[src/rtl/alu_disp_pkg.sv]
// Shared definitions for the ALU result display: opcode codes, active-low
// {g,f,e,d,c,b,a} glyphs and the control FSM state type.
package alu_disp_pkg;

  localparam logic [1:0] OP_ADD = 2'b00;
  localparam logic [1:0] OP_SUB = 2'b01;
  localparam logic [1:0] OP_MUL = 2'b10;
  localparam logic [1:0] OP_DIV = 2'b11;

  localparam logic [6:0] SEG_0     = 7'b1000000;
  localparam logic [6:0] SEG_1     = 7'b1111001;
  localparam logic [6:0] SEG_2     = 7'b0100100;
  localparam logic [6:0] SEG_3     = 7'b0110000;
  localparam logic [6:0] SEG_4     = 7'b0011001;
  localparam logic [6:0] SEG_5     = 7'b0010010;
  localparam logic [6:0] SEG_6     = 7'b0000010;
  localparam logic [6:0] SEG_7     = 7'b1111000;
  localparam logic [6:0] SEG_8     = 7'b0000000;
  localparam logic [6:0] SEG_9     = 7'b0010000;
  localparam logic [6:0] SEG_A     = 7'b0001000;
  localparam logic [6:0] SEG_S     = 7'b0010010;
  localparam logic [6:0] SEG_P     = 7'b0001100;
  localparam logic [6:0] SEG_D     = 7'b0100001;
  localparam logic [6:0] SEG_DASH  = 7'b0111111;
  localparam logic [6:0] SEG_BLANK = 7'b1111111;

  typedef enum logic [1:0] {
    S_IDLE   = 2'd0,
    S_CONV   = 2'd1,
    S_UPDATE = 2'd2
  } state_e;

  function automatic logic [6:0] digitGlyph(input logic [3:0] d);
    logic [6:0] g;
    case (d)
      4'd0:    g = SEG_0;
      4'd1:    g = SEG_1;
      4'd2:    g = SEG_2;
      4'd3:    g = SEG_3;
      4'd4:    g = SEG_4;
      4'd5:    g = SEG_5;
      4'd6:    g = SEG_6;
      4'd7:    g = SEG_7;
      4'd8:    g = SEG_8;
      4'd9:    g = SEG_9;
      default: g = SEG_BLANK;
    endcase
    return g;
  endfunction

  function automatic logic [6:0] opGlyph(input logic [1:0] op);
    logic [6:0] g;
    case (op)
      OP_ADD:  g = SEG_A;
      OP_SUB:  g = SEG_S;
      OP_MUL:  g = SEG_P;
      OP_DIV:  g = SEG_D;
      default: g = SEG_BLANK;
    endcase
    return g;
  endfunction

endpackage

[src/rtl/bin2bcd_seq.sv]
// Iterative double-dabble: one add-3/shift step per cycle, RES_W steps per
// conversion. `ready` flags the cycle whose edge performs the final step.
module bin2bcd_seq #(
  parameter int RES_W = 6
) (
  input  logic             clk,
  input  logic             reset,
  input  logic             start,
  input  logic [RES_W-1:0] bin,
  output logic [11:0]      bcd,
  output logic             busy,
  output logic             ready
);

  localparam int SW = 12 + RES_W;

  logic [RES_W-1:0] bin_q;
  logic [RES_W-1:0] binNext;
  logic [11:0]      bcd_q;
  logic [11:0]      bcdAdj;
  logic [11:0]      bcdNext;
  logic [SW-1:0]    shifted;
  logic [3:0]       cnt_q;
  logic             busy_q;

  always_comb begin
    bcdAdj = bcd_q;
    for (int i = 0; i < 3; i++) begin
      if (bcd_q[4*i +: 4] >= 4'd5) begin
        bcdAdj[4*i +: 4] = bcd_q[4*i +: 4] + 4'd3;
      end
    end
    shifted = {bcdAdj, bin_q} << 1;
    bcdNext = shifted[SW-1:RES_W];
    binNext = shifted[RES_W-1:0];
  end

  // A start always wins over an iteration in progress so back-to-back
  // conversions can be chained without an idle cycle.
  always_ff @(posedge clk) begin
    if (reset) begin
      bin_q  <= '0;
      bcd_q  <= '0;
      cnt_q  <= '0;
      busy_q <= 1'b0;
    end else if (start) begin
      bin_q  <= bin;
      bcd_q  <= '0;
      cnt_q  <= 4'(RES_W);
      busy_q <= 1'b1;
    end else if (busy_q) begin
      bin_q <= binNext;
      bcd_q <= bcdNext;
      cnt_q <= cnt_q - 4'd1;
      if (cnt_q == 4'd1) begin
        busy_q <= 1'b0;
      end
    end
  end

  assign bcd   = bcd_q;
  assign busy  = busy_q;
  assign ready = busy_q && (cnt_q == 4'd1);

endmodule

[src/rtl/alu_result_display.sv]
// Captures an ALU result on the rising edge of `done`, converts it to BCD and
// scans it onto a 4-digit active-low 7-segment display with an opcode glyph.
module alu_result_display
  import alu_disp_pkg::*;
#(
  parameter int RES_W       = 6,
  parameter int REFRESH_DIV = 50000
) (
  input  logic             clk,
  input  logic             reset,
  input  logic [RES_W-1:0] result,
  input  logic [1:0]       opcode,
  input  logic             done,
  output logic [6:0]       sseg,
  output logic [3:0]       an,
  output logic             busy
);

  localparam int CW = $clog2(REFRESH_DIV);

  state_e           state_q;
  logic             done_q;
  logic             pend_q;
  logic             valid_q;
  logic [RES_W-1:0] pendRes_q;
  logic [1:0]       pendOp_q;
  logic [1:0]       convOp_q;
  logic [1:0]       dispOp_q;
  logic [11:0]      dispBcd_q;

  logic             rise;
  logic             start;
  logic [RES_W-1:0] startRes;
  logic [1:0]       startOp;
  logic [11:0]      cvtBcd;
  logic             cvtBusy;
  logic             cvtReady;

  assign rise = done & ~done_q;

  // A fresh edge in UPDATE is newer than anything pending, so it feeds the
  // converter directly instead of going through the pending slot.
  always_comb begin
    startRes = rise ? result : pendRes_q;
    startOp  = rise ? opcode : pendOp_q;
    case (state_q)
      S_IDLE:   start = rise;
      S_UPDATE: start = rise | pend_q;
      default:  start = 1'b0;
    endcase
  end

  bin2bcd_seq #(.RES_W(RES_W)) uConv (
    .clk   (clk),
    .reset (reset),
    .start (start),
    .bin   (startRes),
    .bcd   (cvtBcd),
    .busy  (cvtBusy),
    .ready (cvtReady)
  );

  always_ff @(posedge clk) begin
    if (reset) begin
      state_q   <= S_IDLE;
      done_q    <= 1'b0;
      pend_q    <= 1'b0;
      valid_q   <= 1'b0;
      pendRes_q <= '0;
      pendOp_q  <= '0;
      convOp_q  <= '0;
      dispOp_q  <= '0;
      dispBcd_q <= '0;
    end else begin
      done_q <= done;
      if (start) begin
        convOp_q <= startOp;
      end
      case (state_q)
        S_IDLE: begin
          if (rise) begin
            state_q <= S_CONV;
          end
        end
        S_CONV: begin
          if (rise) begin
            pend_q    <= 1'b1;
            pendRes_q <= result;
            pendOp_q  <= opcode;
          end
          if (cvtReady) begin
            state_q <= S_UPDATE;
          end
        end
        S_UPDATE: begin
          dispBcd_q <= cvtBcd;
          dispOp_q  <= convOp_q;
          valid_q   <= 1'b1;
          pend_q    <= 1'b0;
          state_q   <= (rise || pend_q) ? S_CONV : S_IDLE;
        end
        default: state_q <= S_IDLE;
      endcase
    end
  end

  // The converter is busy from capture through its last step; UPDATE covers
  // the one remaining cycle, so the OR is continuous across chained results.
  assign busy = cvtBusy | (state_q == S_UPDATE);

  logic [CW-1:0] refresh_q;
  logic [1:0]    idx_q;
  logic [1:0]    idxNext;
  logic [3:0]    an_q;
  logic [6:0]    sseg_q;
  logic [6:0]    glyphNext;
  logic          wrap;
  logic [3:0]    hund;
  logic [3:0]    tens;
  logic [3:0]    units;

  assign wrap    = (refresh_q == CW'(REFRESH_DIV - 1));
  assign idxNext = idx_q + 2'd1;
  assign {hund, tens, units} = dispBcd_q;

  always_comb begin
    glyphNext = SEG_DASH;
    if (valid_q) begin
      case (idxNext)
        2'd3:    glyphNext = opGlyph(dispOp_q);
        2'd2:    glyphNext = (hund == 4'd0) ? SEG_BLANK : digitGlyph(hund);
        2'd1:    glyphNext = (hund == 4'd0 && tens == 4'd0) ? SEG_BLANK : digitGlyph(tens);
        default: glyphNext = digitGlyph(units);
      endcase
    end
  end

  // Anode and segments load together from the new index, so they never
  // disagree about which digit is lit.
  always_ff @(posedge clk) begin
    if (reset) begin
      refresh_q <= '0;
      idx_q     <= 2'd0;
      an_q      <= 4'b1110;
      sseg_q    <= SEG_DASH;
    end else if (wrap) begin
      refresh_q <= '0;
      idx_q     <= idxNext;
      an_q      <= ~(4'b0001 << idxNext);
      sseg_q    <= glyphNext;
    end else begin
      refresh_q <= refresh_q + CW'(1);
    end
  end

  assign an   = an_q;
  assign sseg = sseg_q;

endmodule

[config.mk]
export PLATFORM = asap7
export DESIGN_NAME = alu_result_display
export DESIGN_NICKNAME = d
export VERILOG_FILES = /design/src/rtl/alu_disp_pkg.sv /design/src/rtl/bin2bcd_seq.sv /design/src/rtl/alu_result_display.sv
export SDC_FILE = /design/constraint.sdc
export NUM_CORES = 1
export LEC_CHECK = 0
export ABC_CLOCK_PERIOD_IN_PS = 360
export BUFFER_PORTS_ARGS = -buffer_cell BUFx3_ASAP7_75t_R
export CAP_MARGIN = 20
export CORE_MARGIN = 0.5
export CORE_UTILIZATION = 26
export CORNER = TC
export CTS_BUF_LIST = BUFx8_ASAP7_75t_R
export DETAILED_ROUTE_END_ITERATION = 6
export GPL_TIMING_DRIVEN = 0
export SKIP_LAST_GASP = 1
export SLEW_MARGIN = 20
export SYNTH_ARGS = -nofsm -noshare
export SYNTH_HDL_FRONTEND = slang
export SYNTH_SLANG_ARGS = --single-unit
[constraint.sdc]
# times in ps, capacitances in fF
create_clock -name clk -period 360 [get_ports clk]
set_input_delay 36 -clock clk [delete_from_list [all_inputs] [get_ports clk]]
set_output_delay 36 -clock clk [all_outputs]
set_load 2 [all_outputs]
# [Yosys cells after proc, flatten, opt, wreduce, memory -nomap -nowiden]
# Memories as Yosys holds them, arrays and structs flattened. A register that Yosys moved wholly into a read port is not among the register bits.
# Cells that the tools add are included.
[classes] n_addsub=6 order_cmp=3 eq_ne=13 n_shift=1 mux=30 bitwise_logic=5 n_reduce_logical=13
[ops] cell="$mux W4" n=8
[ops] cell="$pmux W7 S4" n=1
[ops] cell="$mux W7" n=3
[ops] cell="$pmux W7 S3" n=1
[ops] cell="$mux W6" n=3
[ops] cell="$add A16 B1 Y16 const B" n=1
[ops] cell="$eq A16 B16 Y1 const B" n=1
[ops] cell="$ge A4 B3 Y1 const B" n=3
[ops] cell="$eq A2 B2 Y1 const B" n=5
[ops] cell="$mux W3" n=3
[ops] cell="$add A4 B2 Y4 const B" n=2
[ops] cell="$logic_not A4 Y1" n=2
[ops] cell="$eq A2 B1 Y1 const B" n=3
[ops] cell="$mux W2" n=3
[ops] cell="$ne A2 B2 Y1 const B" n=3
[ops] cell="$pmux W2 S3" n=1
[ops] cell="$mux W1" n=5
[ops] cell="$eq A4 B1 Y1 const B" n=1
[ops] cell="$logic_not A2 Y1" n=2
[ops] cell="$not A4 Y4" n=1
[ops] cell="$pmux W1 S2" n=2
[ops] cell="$reduce_and A2 Y1" n=2
[ops] cell="$reduce_bool A2 Y1" n=2
[ops] cell="$reduce_or A2 Y1" n=2
[ops] cell="other kinds (9)" n=11
[word_totals] register_bits=81 romBits=336 output_inout_bits=12 elab_cells=92 memories=3
[memory_table] memory="(no name shown)" words=16 width=7 read_ports=1 rd_clocked_by_memory_dff=1 write_ports=0 line="alu_disp_pkg.sv:35" source="case (d)"
[memory_table] memory="(no name shown)" words=16 width=7 read_ports=1 rd_clocked_by_memory_dff=1 write_ports=0 line="alu_disp_pkg.sv:35"
[memory_table] memory="(no name shown)" words=16 width=7 read_ports=1 rd_clocked_by_memory_dff=1 write_ports=0 line="alu_disp_pkg.sv:35"

# [Longest topological paths before layout]
# Gate-level depths: netlist (run 1).
[logic_depth] ltp_word=5 ltp_mapped=8

# [By module]
# Synthesis (run 1) repeated with hierarchy kept, for this count alone.
[unflattened] hier_cells=550 area_unflattened_um2=71.865
[modules_own_cells] mod="alu_result_display" instances=1 cells_each=408 area_per_inst_um2=53.756 seq_area_each_um2=23.036
[modules_own_cells] mod="bin2bcd_seq" instances=1 cells_each=142 area_per_inst_um2=18.108 seq_area_each_um2=6.707

# [Worst setup path before layout (run 1)]
# OpenSTA, ideal clock, no wires.
[synth_timing] kind="reg-to-reg" startpoint="register refresh_q[0]" endpoint="register refresh_q[15]" setup_time_ps=15.2 arrival_time_ps=271.0 t_required_ps=344.8 path_slack_ps=73.8 path_stages_with_launch=6 synth_period_minus_slack_ps=286.2 path_cell_list="DFFHQNx1 -> OR5x1 -> OR4x1 -> OR5x1 -> XNOR2x1 -> AND2x4"
[synth_via] elab_chain_cells=2 elab_cells_between_ends=3
[synth_rtl] item="start, declared" line="alu_result_display.sv:111" source="logic [CW-1:0] refresh_q;"
[synth_rtl] item="start signal, assigned" line="alu_result_display.sv:152" source="refresh_q <= refresh_q + CW'(1);"
[synth_rtl] item="branches (longest 2 deep; another with $add A16 B1 Y16)"
# Parallel ways; which one is timed is not known.
# A chain may end at the register's enable or synchronous reset.

# [Worst setup path after layout (run 1)]
[layout_timing] startpoint="register uConv.busy_q (netlist: uConv.busy)" endpoint="output port busy"
[layout_via] elab_chain_cells=1
[layout_rtl] item="start, declared" line="bin2bcd_seq.sv:24" source="logic busy_q;"
[layout_rtl] item="start signal, assigned" line="bin2bcd_seq.sv:45" source="busy_q <= 1'b0;"
[layout_rtl] item="start signal, assigned" line="bin2bcd_seq.sv:50" source="busy_q <= 1'b1;"
[layout_rtl] item="start signal, assigned" line="bin2bcd_seq.sv:56" source="busy_q <= 1'b0;"
[layout_rtl] item="$or A1 B1 Y1" line="alu_result_display.sv:109" source="assign busy = cvtBusy | (state_q == S_UPDATE);"
[layout_rtl] item="end, declared" line="alu_result_display.sv:16" source="output logic busy"
# Every way passes these cells.

==> results of run 1 <==
[cells by family (layout without fill, tap and decap cells)]
family / after synthesis / in the layout / synth area share [%]
AOI/OAI and AO/OA: 153 / 153 / 23.7
DFF: 102 / 102 / 42.1
buffers and inverters: 79 / 117 / 6.60
xor gates and xnor gates: 12 / 12 / 2.77
and+or+nand+nor: 193 / 193 / 24.8
[cell usage after synthesis (2+ instances only)]
library cell and n:
AND2x2 36, AND3x1 24, AND4x1 7, AND5x1 3
AO21x1 51, AO221x1 6, AO22x1 4, AOI211x1 2
AOI21x1 7, AOI22x1 8, BUFx2 27, BUFx3 3
DFFHQNx1 102, INVx1 39, INVx2 8, NAND2x1 53
NOR2x1 11, NOR3x1 2, OA211x2 31, OA21x2 26
OA22x2 3, OAI21x1 11, OAI22x1 3, OR2x2 10
OR3x1 31, OR4x1 12, OR5x1 3, XNOR2x1 2
XNOR2x2 7, XOR2x2 3
[layer usage]
metal  track usage [%]  up-vias
M7                   0        -
M3                9.08      125
M4                1.35       17
M1                   -     1936
M6                   0        0
M5                1.52        0
M2                12.6     2486
[where the power goes]
part,switching [mW],internal [mW]
Combinational,0.0304,0.0299
Sequential,0.00679,0.346
Clock,0.129,0.0968
Total,0.166,0.472
[per-stage QoR]
stage	instances	util (%)	power, mW
after detailed placement	680	28.6	0.427
after CTS	697	29.6	0.642
after global routing	697	29.6	0.655
after global placement	680	28.6	0.427
final	697	29.6	0.638
after floorplan	539	-	0.417
[cell usage in the layout (no fill, tap or decap), drive strengths merged, types with 4 or more instances in the layout]
cell type  netlist  final
AND2            37     37
AND3            24     24
AND4             7      7
AO21            51     51
AO22             4      4
AO221            6      6
AOI21            7      7
AOI22            8      8
BUF             32     63
DFFHQN         102    102
INV             47     52
NAND2           53     53
NOR2            11     11
OA21            26     26
OA211           31     31
OAI21           11     11
OR2             10     10
OR3             31     31
OR4             12     12
XNOR2            9      9
[final cells by class]
cell class	instances	area (um2)	share of cell area (%)
clock inverters	7	1.06	1.35
repair buffers	22	1.91	2.43
multi-input cells	358	36.2	46.0
inverters	47	2.17	2.76
flip-flops and latches	102	29.7	37.8
plain buffers	32	2.49	3.17
clock buffers	9	1.57	2.00
well taps	120	3.50	4.45
[repair_timing]
action | CTS | global route
endpoints found under the hold margin | 1 | 0
hold buffers | 1 | 0
endpoints found under the setup margin | 0 | 0
[final timing paths]
| check | from | to | slack (ps) | cells after the start |
|---|---|---|---|---|
| worst max-delay path | uConv.busy | busy | 47 | 5 |
| worst min-delay path | result[4] | pendRes_q[4] | 9 | 2 |
| worst max register to register | refresh_q[0] | sseg[0] | 59 | 6 |
| worst min register to register | sseg[1] | sseg[1] | 52 | 1 |
==> qor.txt, run 1 <==
CTS root buf: BUFx8
Remaining Overflow, GRT: 0
Worst Hold Class: in2reg
M4 Wirelength: 51 um
Placement Cell Area: 76.0 um2
Period minus WS final: 313 ps
fill count: 1158
Reg clk slew, reported paths: 20 ps
Initial DRT Pass Iterations: 4
Final Instance Area: 78.7 um2
nets: 583
signal arrival time at the worst endpoint: 277 ps
largest vdd supply drop: 0.00401 V
later-pin clock latency in the skew report: 58 ps
Yosys warning count: 1
first-pass GRT wire length: 1970 um
CTS buffer count: 9
Post-Syn Instances: 539
WL per Instance: 1.76 um
leading area contributor after synthesis: DFFHQNx1
Synth top area share: 42.1%
DRC: 0
worst slew pin tran: 74.2 ps
RSZ-0062 raised after global routing: no
post_cts resized: 0
Die Y: 17.5 um
Worst Setup End Kind: primary output
startpoint types: flip-flop
Crit Path Max Fanout: 10
DP HPWL: 892 um
critical path's top delay family: buffers and inverters
CP max stage delay: 52 ps
kind of critical path: reg2out
Chip Width: 17.5 um
largest net degree at the start of global routing: 19
# clock sinks: 102
Pwr Density: 8110 nW/um2
Initial Util: 26.6%
antenna-violating nets left: 0
Max Used Layer: M5
Worst Path Buf+Inv: 4
DR iter-0 viols: 65
Post-synth ARST share: 0%
Post-Syn Area: 70.6 um2
site row count: 60
CORE AREA: 266 um2
WL M3: 569 um
syn_nets: 550
Rel. slew slack: 76.8%
top post-synthesis cells by area: DFFHQNx1 42%, NAND2x1 6.6%, AO21x1 6.3%
slowest library cell on the worst path: DFFHQNx1
htree depth: 3
Bufs on Longest Clock Path: 2
post-CTS setup buffers: 0
vias in the first global route: 4053
Synth cell types: 34
gr usage total: 5.00%
WL M2: 583 um
routed via count: 4564
I/O pins: 23
# diodes: 0
CTS tree: done
FMAX: 3.19 GHz
port buffer count: 21
synthesized area per cell: 0.131 um2
post-route setup slack: 46.6 ps
worst-path cell chain: BUFx2, INVx1, BUFx2, AO21x1, BUFx3
Die Footprint: 306 um2
worst slack, placed: 54.2 ps
Worst Path Required: 324 ps
status: finished, final reports clean
setup TNS: 0 ps
Fin Hold WS: 8.84 ps
flops & latches, synth: 102
Post-synth top flop: DFFHQNx1
period utilization: 87.0%
max-cap violations: 0
Layout Skew: 4.94 ps
Leak: 77.1 nW
global placer's final weighted congestion: 0.528
Setup Viol. Count Final: 0
drt via density: 6.55
most frequent CP cell: BUFx2
layout cell share with drive strength beyond 1: 33.8%
final hold violations: 0
register area share after synthesis: 42.1%
Max Slew Vio Count: 0
Area Growth Syn to Fin: 11.4%
final WL: 1230 um
No activity file was read; power rests on OpenSTA's default activity.
==> run 2, diff against run 1 <==
==> constraint.sdc (replaced) <==
# times in ps, capacitances in fF
create_clock -name clk -period 360 [get_ports clk]
set_input_delay 72 -clock clk [delete_from_list [all_inputs] [get_ports clk]]
set_output_delay 72 -clock clk [all_outputs]
set_load 2 [all_outputs]
==> qor.txt, run 2 (synthesis results as in run 1) <==
Layout Skew: 4.94 ps (+0.00449 ps)
Period minus WS final: 335 ps (+21.6 ps)
Hold Crit Start: done
drt via density: 6.55 (about the same)
most frequent cells in the layout: 102 x DFFHQNx1, 53 x NAND2x1, 51 x AO21x1, 38 x INVx1, 36 x AND2x2
reg2reg setup slack: 59 ps (about the same)
I/O pins: 23 (unchanged)
gr usage total: 5.00% (about the same)
Die Footprint: 306 um2 (unchanged)
Reg clk slew, reported paths: 20 ps (about the same)
Max Slew Vio Count: 0 (unchanged)
R2R Path End: pendRes_q[0]
Remaining Overflow, GRT: 0 (unchanged)
htree depth: 3 (unchanged)
WL per Instance: 1.76 um (+0.14%)
worst hold path depth: 2 (unchanged)
layout cell share with drive strength beyond 1: 33.9% (+0.059 points)
final hold violations: 0 (unchanged)
hold endpoint: done_q
# clock sinks: 102 (unchanged)
signal arrival time at the worst endpoint: 263 ps (-14 ps)
Worst Hold Class: in2reg
CTS root buf: BUFx8
routed via count: 4558 (-0.13%)
largest vdd supply drop: 0.00399 V (-0.38%)
status: finished, final reports clean
kind of critical path: reg2out
nets: 582 (-0.17%)
Area Growth Syn to Fin: 11.3% (about the same)
CTS tree: done
Fin Hold WS: 33.6 ps (+24.8 ps)
worst slack, placed: 54.2 ps (unchanged)
largest net degree at the start of global routing: 19 (unchanged)
CTS buffer count: 9 (unchanged)
final WL: 1230 um (unchanged)
Die Y: 17.5 um (unchanged)
DRC: 0 (unchanged)
r2r startpoint: state_q[1]
fill count: 1157 (-0.086%)
Placement Cell Area: 76.0 um2 (unchanged)
later-pin clock latency in the skew report: 58 ps (about the same)
DP HPWL: 892 um (unchanged)
global placer's final weighted congestion: 0.528 (unchanged)
# diodes: 0 (unchanged)
first-pass GRT wire length: 1970 um (about the same)
CORE AREA: 266 um2 (unchanged)
Initial Util: 26.6% (unchanged)
most common cell after layout, fill and taps aside: DFFHQNx1
Chip Width: 17.5 um (unchanged)
Crit Path Max Fanout: 10 (unchanged)
Worst Path Required: 288 ps (-36 ps)
port buffer count: 21 (unchanged)
post-route setup slack: 25.0 ps (-21.6 ps)
r2r worst-path depth: 7 (+1)
post-CTS setup buffers: 0 (unchanged)
Worst Setup End Kind: primary output
worst slew pin tran: 73.7 ps (-0.472 ps)
Pwr Density: 8110 nW/um2 (about the same)
Initial DRT Pass Iterations: 4 (unchanged)
RSZ-0062 raised after global routing: no
setup TNS: 0 ps (unchanged)
Setup Viol. Count Final: 0 (unchanged)
Leak: 77.0 nW (about the same)
vias in the first global route: 4045 (-0.20%)
FMAX: 2.99 GHz (-6.5%)
non-filler cells, final: 696 (-0.14%)
startpoint types: flip-flop
dpl cells: 680 (unchanged)
Bufs on Longest Clock Path: 2 (unchanged)
site row count: 60 (unchanged)
period utilization: 93.0% (+6.0 points)
Final Instance Area: 78.6 um2 (about the same)
DR iter-0 viols: 59 (-9.2%)
antenna-violating nets left: 0 (unchanged)
Rel. slew slack: 77.0% (+0.15 points)
max-cap violations: 0 (unchanged)
## run 2: what timing repair did
item | CTS | global route
hold buffers | 0 | 0
resized for setup | 0 | 1
endpoints found under the setup margin | 0 | 1
## run 2: how the worst max path moves through the flow
stage,slack [ps],start,end
6_report,25,uConv.busy,busy
3_3_place_gp,55,state_q[1],pendRes_q[0]
5_1_grt,10,uConv.busy,busy
4_1_cts,4,uConv.busy,busy
3_5_place_dp,54,state_q[1],pendRes_q[0]
2_1_floorplan,74,refresh_q[0],refresh_q[15]
## run 2: area by class of cell
class,count,area (um2),share of cell area (%)
Clock buffer,9,1.57,2.00
Buffer,32,2.49,3.17
Tap cell,120,3.50,4.45
Inverter,47,2.19,2.78
Multi-Input combinational cell,358,36.2,46.1
Sequential cell,102,29.7,37.8
Timing Repair Buffer,21,1.84,2.34
Clock inverter,7,1.06,1.35
## run 2: per-stage QoR
step | util, % | power (mW)
6_report | 29.6 | 0.638
5_1_grt | 29.6 | 0.655
4_1_cts | 29.6 | 0.642
3_5_place_dp | 28.6 | 0.427
3_3_place_gp | 28.6 | 0.427
2_1_floorplan | - | 0.417
## run 2: critical path, stage by stage (launching register included)
cell and delay (ps):
DFFHQNx1 53, BUFx2 37, INVx2 25, BUFx2 38, AO21x1 30, BUFx3 21
## run 2: power breakdown
part | total, mW | internal, mW | switching [mW]
sequential | 0.353 | 0.346 | 0.00680
combinational | 0.0603 | 0.0298 | 0.0304
clock | 0.225 | 0.0968 | 0.128
total | 0.638 | 0.472 | 0.165
## run 2: layer usage
metal  wire, um  part of all wire (%)  global-route usage [%]
M2          580                    47                    12.6
M3          569                    46                    9.07
M4           54                   4.4                    1.35
M5           22                   1.8                    1.52
M6            0                     0                       0
M7            0                     0                       0
==> run 3, diff against run 2 <==
CELL_PAD_IN_SITES_DETAIL_PLACEMENT = 1   (was default)
CELL_PAD_IN_SITES_GLOBAL_PLACEMENT = 2   (was default)
CORE_ASPECT_RATIO = 1.75   (was default)
PLACE_DENSITY_LB_ADDON = 0.1   (was default)
==> qor.txt, run 3 (synthesis results as in run 1) <==
DRC: 0 (unchanged)
gr usage total: 6.58% (+1.6 points)
CTS buffer count: 9 (unchanged)
DP HPWL: 1200 um (+34%)
r2r worst-path depth: 6 (-1)
most frequent cells in the layout: 102 x DFFHQNx1, 53 x NAND2x1, 51 x AO21x1, 39 x INVx1, 36 x AND2x2
# diodes: 0 (unchanged)
CORE AREA: 268 um2 (+0.88%)
Sw Ratio: 24.4% (-1.5 points)
final hold violations: 0 (unchanged)
Pwr Density: 8070 nW/um2 (-0.49%)
M3 Resource Use GR: 15.3% (+6.2 points)
vias in the first global route: 4719 (+17%)
Worst Path Required: 288 ps (about the same)
M2 Usage GRT: 12.3% (-0.27 points)
Initial DRT Pass Iterations: 3 (-1)
signal arrival time at the worst endpoint: 269 ps (+6 ps)
antenna-violating nets left: 0 (unchanged)
Chip Width: 13.5 um (-23%)
startpoint types: flip-flop
Die Y: 22.8 um (+30%)
most common cell after layout, fill and taps aside: DFFHQNx1
R2R Path End: an[0]
Leak: 77.0 nW (about the same)
largest net degree at the start of global routing: 16 (-3)
Worst Setup End Kind: primary output
share of power burned in registers: 55.2% (about the same)
Crit Path Max Fanout: 10 (unchanged)
Area Growth Syn to Fin: 12.3%
Initial Util: 26.3% (-0.23 points)
Placement Cell Area: 77.1 um2 (+1.5%)
r2r startpoint: refresh_q[0]
Worst Hold Class: in2reg
CTS tree: done
RSZ-0062 raised after global routing: no
CP startpoint: uConv.busy
non-filler cells, final: 735 (+5.6%)
Fin Hold WS: 32.5 ps (-1.16 ps)
dpl cells: 720 (+5.9%)
Final Instance Area: 79.4 um2 (+0.93%)
GRT busiest layer: M3
Reg area: 29.7 um2 (unchanged)
I/O pins: 23 (unchanged)
htree depth: 3 (unchanged)
WL per Instance: 2.14 um (+21%)
Layout Skew: 4.67 ps (-0.268 ps)
multi-input logic area: 36.2 um2 (unchanged)
Setup Viol. Count Final: 0 (unchanged)
Die Footprint: 307 um2 (+0.43%)
routed via count: 4650 (+2.0%)
FMAX: 2.93 GHz (-1.7%)
grt M4 use: 1.41% (+0.060 points)
Worst Setup EP: busy
Period minus WS final: 341 ps (+5.82 ps)
reg2reg setup slack: 49 ps (-11 ps)
largest vdd supply drop: 0.00199 V (-50%)
clock power share: 35.1% (-0.2 points)
kind of critical path: reg2out
global placer's final weighted congestion: 0.505 (-4.4%)
NetSw: 0.156 mW (-5.5%)
# clock sinks: 102 (unchanged)
Pint: 0.484 mW (+2.5%)
final WL: 1570 um (+28%)
first-pass GRT wire length: 2460 um (+25%)
Rel. slew slack: 76.5% (-0.44 points)
Gate power share: 9.7% (+0.3 points)
fill count: 1452 (+25%)
worst slack, placed: 41.5 ps (-12.7 ps)
DR iter-0 viols: 86 (+46%)
Max Slew Vio Count: 0 (unchanged)
Remaining Overflow, GRT: 0 (unchanged)
Reg clk slew, reported paths: 19 ps (about the same)
post-route setup slack: 19.2 ps (-5.82 ps)
Bufs on Longest Clock Path: 2 (unchanged)
CTS root buf: BUFx8
layout cell share with drive strength beyond 1: 33.6% (-0.29 points)
nets: 582 (unchanged)
port buffer count: 21 (unchanged)
drt via density: 6.33 (-3.4%)
worst slew pin tran: 75.2 ps (+1.42 ps)
period utilization: 94.7% (+1.6 points)
later-pin clock latency in the skew report: 58 ps (about the same)
status: finished, final reports clean
setup TNS: 0 ps (unchanged)
max-cap violations: 0 (unchanged)
site row count: 80 (+33%)
[run 3: layer usage]
metal,vias to the layer above,routed length (um)
M5,2,37
M4,17,39
M7,-,0
M3,85,912
M1,1931,-
M6,0,0
M2,2615,580
[run 3: power groups by stage]
stage,combinational (mW),clock (mW),sequential (mW)
after floorplan,0.0513,0,0.366
after global placement,0.0625,0,0.366
after detailed placement,0.0630,0,0.366
after CTS,0.0634,0.232,0.354
after global routing,0.0658,0.243,0.353
final,0.0620,0.225,0.353
[run 3: through the flow]
step | power [mW] | utilization [%]
floorplan | 0.417 | -
global placement | 0.429 | 28.8
detailed placement | 0.429 | 28.8
CTS | 0.649 | 29.6
global route | 0.662 | 29.6
finish | 0.641 | 29.6
[run 3: how the worst min path moves through the flow]
stage / from / to / depth (start not counted)
3_3_place_gp: an[3] / an[3] / 1
6_report: done / done_q / 2
2_1_floorplan: sseg[4] / sseg[4] / 1
3_5_place_dp: an[3] / an[3] / 1
5_1_grt: done / done_q / 2
4_1_cts: done / done_q / 2
[run 3: repair_timing]
item	CTS	global route
setup buffers	0	0
hold buffers	0	0
gates resized for setup	1	0
endpoints found under the setup margin	1	0
[run 3: final cells by class]
type | count | area share (%)
Multi-Input combinational cell | 358 | 45.7
Sequential cell | 102 | 37.5
Tap cell | 160 | 5.88
Buffer | 32 | 3.14
Inverter | 47 | 2.76
Clock buffer | 11 | 2.43
Timing Repair Buffer | 21 | 2.31
Clock inverter | 4 | 0.349
[run 3: critical path, cell delays in order, from the launching register on]
cell and delay (ps):
DFFHQNx1 51, BUFx2 39, INVx2 27, BUFx2 42, AO21x1 30, BUFx3 21
